--- src/rtl/verisparse_pkg.sv ---
// Shared verisparse definitions: fixed-point data type, data bus width and
// the residual updater state encoding.
package verisparse_pkg;

  localparam int FP_DATA_BUS_WIDTH = 32;

  typedef logic signed [FP_DATA_BUS_WIDTH-1:0] fp_32_t;

  typedef enum logic [1:0] {
    IDLE,
    ISSUE,
    DRAIN,
    FINISH
  } vs_residual_updater_state_t;

endpackage

--- src/rtl/vs_square_accumulator.sv ---
// Running sum of squares of signed 32-bit values, wrapping modulo 2^64.
// Ports:
//   clock, reset_n  : clock / async active-low reset
//   clear           : zero the sum (takes priority over accumulate)
//   accumulate      : add value^2 to the sum this cycle
//   value           : signed 32-bit sample
//   sum_sq          : registered 64-bit sum
module vs_square_accumulator
  import verisparse_pkg::*;
(
  input  logic                         clock,
  input  logic                         reset_n,
  input  logic                         clear,
  input  logic                         accumulate,
  input  logic [FP_DATA_BUS_WIDTH-1:0] value,
  output logic [63:0]                  sum_sq
);

  logic signed [63:0] v_ext;
  logic signed [63:0] sq;

  assign v_ext = 64'($signed(value));
  assign sq    = v_ext * v_ext;

  always_ff @(posedge clock or negedge reset_n) begin
    if (!reset_n)        sum_sq <= '0;
    else if (clear)      sum_sq <= '0;
    else if (accumulate) sum_sq <= sum_sq + 64'(sq);
  end

endmodule

--- src/rtl/vs_residual_updater.sv ---
// Matching-pursuit residual update: r <- r - alpha * phi[:,k].
// Reads column k of the sensing matrix and the residual through 1-cycle
// synchronous RAM ports, writes each corrected row back to the residual RAM.
// Optional build macro: VS_RESIDUAL_NORM_EN adds residual_norm_sq (sum of y^2).
// Ports:
//   clock, reset_n            : clock / async active-low reset
//   start, column, alpha      : request (sampled in IDLE only)
//   phi_read_addr/data        : sensing-matrix RAM read port
//   res_read_addr/data        : residual RAM read port
//   res_write_enable/addr/data: residual RAM write port
//   busy, done, error         : status; error pulses with done on bad column
//   residual_norm_sq          : (VS_RESIDUAL_NORM_EN) squared norm of result
module vs_residual_updater
  import verisparse_pkg::*;
#(
  parameter int ROWS           = 4,
  parameter int COLUMNS        = 8,
  parameter int RES_ADDR_WIDTH = 8,
  parameter int PHI_ADDR_WIDTH = 16
) (
  input  logic                         clock,
  input  logic                         reset_n,
  input  logic                         start,
  input  logic [7:0]                   column,
  input  logic [FP_DATA_BUS_WIDTH-1:0] alpha,
  output logic [PHI_ADDR_WIDTH-1:0]    phi_read_addr,
  input  logic [FP_DATA_BUS_WIDTH-1:0] phi_read_data,
  output logic [RES_ADDR_WIDTH-1:0]    res_read_addr,
  input  logic [FP_DATA_BUS_WIDTH-1:0] res_read_data,
  output logic                         res_write_enable,
  output logic [RES_ADDR_WIDTH-1:0]    res_write_addr,
  output logic [FP_DATA_BUS_WIDTH-1:0] res_write_data,
  output logic                         busy,
  output logic                         done,
  output logic                         error
`ifdef VS_RESIDUAL_NORM_EN
  ,
  output logic [63:0]                  residual_norm_sq
`endif
);

  localparam logic [RES_ADDR_WIDTH-1:0] LAST_ROW = RES_ADDR_WIDTH'(ROWS - 1);

  vs_residual_updater_state_t state_q, state_d;

  logic [7:0]                col_q;
  fp_32_t                    alpha_q;
  logic [RES_ADDR_WIDTH-1:0] row_i;
  logic                      err_q;

  // vld_pipe[0]: read data for rd_row is on the RAM outputs this cycle
  // vld_pipe[1]: write port is driving a row this cycle
  logic [1:0]                vld_pipe;
  logic [RES_ADDR_WIDTH-1:0] rd_row;

  logic                      issue;
  logic                      accept;
  logic                      bad_col;

  logic signed [63:0]        a_ext, p_ext, prod;
  logic [FP_DATA_BUS_WIDTH-1:0] y;

  // The done cycle is still part of the operation (busy high), so a start
  // landing there is not taken.
  assign accept  = start && (state_q == IDLE) && !done;
  assign bad_col = int'(column) >= COLUMNS;
  assign issue   = (state_q == ISSUE);
  assign busy    = (state_q != IDLE) || done;

  assign phi_read_addr = issue ? (PHI_ADDR_WIDTH'(col_q) * PHI_ADDR_WIDTH'(ROWS)
                                  + PHI_ADDR_WIDTH'(row_i)) : '0;
  assign res_read_addr = issue ? row_i : '0;

  // Full signed 64-bit product; only the low word feeds the wrapping subtract.
  assign a_ext = 64'(alpha_q);
  assign p_ext = 64'($signed(phi_read_data));
  assign prod  = a_ext * p_ext;
  assign y     = res_read_data - prod[31:0];

  assign res_write_enable = vld_pipe[1];

  always_comb begin
    state_d = state_q;
    case (state_q)
      IDLE:   if (accept) state_d = bad_col ? FINISH : ISSUE;
      ISSUE:  if (row_i == LAST_ROW) state_d = DRAIN;
      // Last row's data is on the read ports; its write is registered on this
      // edge and is driven during FINISH, with done following one cycle later.
      DRAIN:  if (vld_pipe[0] && rd_row == LAST_ROW) state_d = FINISH;
      FINISH: state_d = IDLE;
      default: state_d = IDLE;
    endcase
  end

  always_ff @(posedge clock or negedge reset_n) begin
    if (!reset_n) begin
      state_q        <= IDLE;
      col_q          <= '0;
      alpha_q        <= '0;
      row_i          <= '0;
      err_q          <= 1'b0;
      vld_pipe       <= '0;
      rd_row         <= '0;
      res_write_addr <= '0;
      res_write_data <= '0;
      done           <= 1'b0;
      error          <= 1'b0;
    end else begin
      state_q <= state_d;
      if (accept) begin
        col_q   <= column;
        alpha_q <= alpha;
        row_i   <= '0;
        err_q   <= bad_col;
      end else if (issue) begin
        row_i <= row_i + 1'b1;
      end
      vld_pipe[0]    <= issue;
      rd_row         <= row_i;
      vld_pipe[1]    <= vld_pipe[0];
      res_write_addr <= vld_pipe[0] ? rd_row : '0;
      res_write_data <= vld_pipe[0] ? y : '0;
      done           <= (state_q == FINISH);
      error          <= (state_q == FINISH) && err_q;
    end
  end

`ifdef VS_RESIDUAL_NORM_EN
  vs_square_accumulator u_norm (
    .clock      (clock),
    .reset_n    (reset_n),
    .clear      (accept),
    .accumulate (vld_pipe[0]),
    .value      (y),
    .sum_sq     (residual_norm_sq)
  );
`endif

endmodule
--- config.mk ---
export PLATFORM = asap7
export DESIGN_NAME = vs_residual_updater
export DESIGN_NICKNAME = d
export VERILOG_FILES = /design/src/rtl/verisparse_pkg.sv /design/src/rtl/vs_square_accumulator.sv /design/src/rtl/vs_residual_updater.sv
export SDC_FILE = /design/constraint.sdc
export NUM_CORES = 2
export LEC_CHECK = 0
export BUFFER_PORTS_ARGS = -buffer_cell BUFx2_ASAP7_75t_R
export CAP_MARGIN = 0
export CORE_MARGIN = 1
export CORE_UTILIZATION = 45
export CORNER = BC
export CTS_CLUSTER_SIZE = 12
export DETAILED_ROUTE_END_ITERATION = 10
export PLACE_DENSITY_LB_ADDON = 0.25
export SLEW_MARGIN = 30
export SYNTH_ARGS = -nofsm -noshare
export SYNTH_HDL_FRONTEND = slang
export SYNTH_SLANG_ARGS = --single-unit
--- constraint.sdc ---
# times in ps, capacitances in fF
create_clock -name clock -period 1840 [get_ports clock]
set_input_delay 184 -clock clock [delete_from_list [all_inputs] [get_ports clock]]
set_output_delay 184 -clock clock [all_outputs]
set_load 1 [all_outputs]
# After elaboration in Yosys (flattened, before gate mapping)
# Index checks and enable logic that the tools add are counted.
# Widths: inputs -> output; s select.
dict set report op_classes {
  n_reduce_logical 10
  order_cmp 1
  eq_ne 8
  n_mul 1
  muxes 11
  addsub 3
}
# op n
set ops {}
lappend ops {{$mul 32x32->32} 1}
lappend ops {{$mux 32} 1}
lappend ops {{$mux 8} 4}
lappend ops {{$sub 32x32->32} 1}
lappend ops {{$eq 8x2->1 const B} 2}
lappend ops {{$add 10x8->11} 1}
lappend ops {{$mux 11} 1}
lappend ops {{$add 8x1->8 const B} 1}
lappend ops {{$ge 8x4->1 const B} 1}
lappend ops {{$mux 2} 4}
lappend ops {{$pmux 2 s4} 1}
lappend ops {{$eq 2x2->1 const B} 2}
lappend ops {{$logic_and 1x1->1} 4}
lappend ops {{$ne 2x2->1 const B} 2}
lappend ops {{$reduce_bool 2->1} 2}
lappend ops {{$reduce_and 3->1} 1}
lappend ops {{$eq 2x1->1 const B} 1}
lappend ops {{$logic_not 2->1} 1}
lappend ops {{$ne 2x1->1 const B} 1}
lappend ops {{$logic_not 1->1} 1}
lappend ops {{$logic_or 1x1->1} 1}
dict set report totals {
  in_bits 107
  ff_bits 103
  elab_cells 45
}

# Logic depth before layout (Yosys ltp)
dict set report logic_depth {
  depth_word 5
  ltp_mapped 32
  mapped_depth_nobuf 27
}

# Worst setup path after synthesis
# No wires, ideal clock.
dict set report synth_path {
  kind {input-to-reg}
  from {input port phi_read_data[7]}
  to {register res_write_data[28]}
  setup_slack_ps 994.3
  t_required_ps 1825.4
  arrival_time_ps 831.2
  path_buffers 2
  cell_stages 26
  setup_ps 14.6
  path_cell_list {BUFx2 > BUFx2 > NAND2x1 > FAx1 > INVx1 > FAx1 > INVx1 > FAx1 > INVx1 > FAx1 > NAND2x1 > FAx1 > INVx1 > FAx1 > INVx1 > FAx1 > XNOR2x1 > AO21x1 > OR3x1 > OA21x2 > AO211x2 > AO21x1 > NAND3x1 > AO21x2 > XOR2x1 > AND2x4}
}
dict set report synth_between {
  elab_chain_len 3
}
# element line
set synth_lines {}
lappend synth_lines {{from (decl)} vs_residual_updater.sv:27} ;# input logic [FP_DATA_BUS_WIDTH-1:0] phi_read_data,
lappend synth_lines {{$mul 32x32->32} vs_residual_updater.sv:77} ;# assign prod = a_ext * p_ext;
lappend synth_lines {{$sub 32x32->32} vs_residual_updater.sv:78} ;# assign y = res_read_data - prod[31:0];
lappend synth_lines {{$mux 32} vs_residual_updater.sv:122} ;# res_write_data <= vld_pipe[0] ? y : '0;
lappend synth_lines {{to (signal assigned)} vs_residual_updater.sv:122}
lappend synth_lines {{to (decl)} vs_residual_updater.sv:32} ;# output logic [FP_DATA_BUS_WIDTH-1:0] res_write_data,
# No other way between the ends.
# A chain may end at the register's enable or synchronous reset.

# Worst setup path after layout
dict set report layout_path {
  from {input port phi_read_data[1]}
  to {register res_write_data[28]}
}
# The elaborated chain is that of the path after synthesis.

==> metrics.txt <==
first-pass detailed-route iteration total=4; Core Area=665 um^2; outcome=complete, no violations; Vias/cell=6.63; CP bufs+invs=4; Cells after DPL=3,087; post-route antenna net violation count=0; M3 Use GR=0.231; Die X-Extent=28.0 um; skew final=5.11 ps; Worst-Margin Slew=215 ps; Worst Setup End Kind=flip-flop; sequential area share after synthesis=0.129; # IOs=175; required time worst endpoint=1874 ps; Final GP Congestion=0.594; Routed WL=6950 um; Tmin final=883 ps; ys async rst share=1.00; post-route design area=322 um^2; H-Tree Depth=3; Crit path top cell by count=FAx1; global-route M4 utilization=0.0282; WHS Endpoint=res_write_addr[7]; final setup vio count=0; Post-CTS Repair Setup Buffers=0; Mean Syn Cell Area=0.113 um^2; ys flop type=DFFASRHQNx1; top cells by area, synth=FAx1, NAND2x1, DFFASRHQNx1, INVx1, XNOR2x2; share of layout cells above drive strength 1=0.252; HPWL Detailed=5640 um; distinct cell type count of the synthesized netlist=45; CTS buffer count=9; Max Slew Vio Count=0; setup TNS=0 ps; CTS Sinks=103; Clock Latency Late Sink=50 ps; Root Driver=BUFx8; worst-path maximum fanout=34; vias=20.6k; crit path from=phi_read_data[1]; post-CTS sizing=0; Port Buffers=169; area grow syn2layout=6.11%; M2 usage=0.256; worst reg-to-reg setup slack=978 ps; CP top delay family=adder cells; # hold bufs at CTS=0; Gate Count Post-Synth=2,694; number of DRC markers in iteration 0=520; Post-DP Area=319 um^2; Layout Cells excl Fill=3,103; Fillers=3,632; diodes inserted=0; initial core utilization=0.457; clock slew at reported path FFs=19 ps; min-delay src=rd_row[7]; Yosys warnings=1; GR Overflow Total=0; Worst Hold Depth=1; Synth area leader=FAx1; most common cell in the synthesized netlist=INVx1; Fmax=1130 MHz; min-delay worst type=flip-flop to flip-flop; nets=3,411; reg2reg start=alpha_q[1]; Max-cap violations=0; vias in the first global route=20.3k; Die H=28.0 um; Post-synth top cells=INVx1, NAND2x1, FAx1, XNOR2x2, AND2x2; r2r endpoint=res_write_data[28]; largest net degree at the start of global routing=67; Final Hold Viols=0; crit share post-route=0.480; GR Util All Layers=0.110; TritonCTS clock tree=done; die footprint=782 um^2; CP arrival=917 ps; Seq cells post-synth=103; CTS Buffer Depth=2; CP max-delay cell=FAx1; Worst path max stage delay=72 ps; gr busiest metal=M2; row count=95; r2r worst-path depth=26; Slew HR=0.329; RSZ-0062 raised after global routing=false; # DRC=0; WL/cell=2.24 um; Synth Cell Area=304 um^2; startpoint types=input pin; share of Yosys cell area claimed by the top area cell type=0.299; first-pass GRT wire length=10,900 um; crit path kind=input pin to flip-flop
-- kinds of logic after synthesis --
family	Yosys count	share of synthesized area
adder cells (fa/ha/maj)	468	0.309
flip-flops	103	0.129
buffers and inverters	910	0.145
XOR/XNOR	236	0.125
AO/OA/AOI/OAI	150	0.0526
AND/OR/NAND/NOR	825	0.239
other	2	0.000288
-- cell type report --
cell class,instances,area (um^2),area share
well taps,238,6.94,0.0215
inverters,781,34.4,0.107
flip-flops and latches,103,39.0,0.121
repair buffers,178,13.1,0.0407
clock buffers,9,1.57,0.00489
multi-input cells,1679,220,0.684
clock inverters,7,1.88,0.00584
tie cells,108,4.72,0.0147
-- how the worst max path moves through the flow --
stage / end / depth (start not counted) / slack [ps]
detailed placement: res_write_data[28] / 26 / 913
CTS: res_write_data[28] / 26 / 964
global placement: res_write_data[28] / 26 / 924
finish: res_write_data[28] / 26 / 957
floorplan: res_write_data[28] / 26 / 994
global route: res_write_data[28] / 26 / 936
-- flip-flops by register name (all words and copies together), names as in the netlist --
register	cells
done	1
rd_row	8
row_i	8
err_q	1
vld_pipe	2
state_q	2
col_q	8
error	1
res_write_data	32
alpha_q	32
res_write_addr	8
-- per-layer routing --
layer	wire length, um	share of wire	up-vias
M6	1	0.00014	2
M7	2	0.00029	-
M2	2290	0.33	12100
M1	-	-	6849
M5	195	0.028	6
M3	3570	0.51	1467
M4	890	0.13	161
-- metrics by stage --
stage | worst slack [ps] | hold WS (ps) | utilization
after floorplan | 994 | 35.1 | -
after global placement | 924 | 37.0 | 0.479
after detailed placement | 913 | 38.1 | 0.479
after CTS | 964 | 37.9 | 0.485
after global routing | 936 | 40.2 | 0.485
final | 957 | 36.7 | 0.485
-- cell usage in the layout, fill, tap and decap left out, types with 2 or more instances in the layout --
master	count
AO211x2	2
MAJx2	24
AO21x1	69
FAx1	444
OR4x1	2
INVx11	2
NAND2x1	473
DFFASRHQNx1	103
OAI21x1	12
AO22x1	7
AND2x4	2
NOR2x1	30
XNOR2x2	171
TIEHIx1	103
BUFx3	9
OA21x2	18
AND3x1	77
OA222x2	2
OA31x2	2
XNOR2x1	11
BUFx2	169
AND4x1	3
OA211x2	21
OR2x2	53
AOI21x1	6
BUFx8	9
AO32x1	6
INVx1	769
TIELOx1	5
OA22x2	3
OR3x1	18
AND2x2	159
XOR2x2	53
INVx2	11
CKINVDCx6p67	2
Power is not shown: default switching activity piles up to over one toggle a cycle in this logic, so the estimate is an artifact.
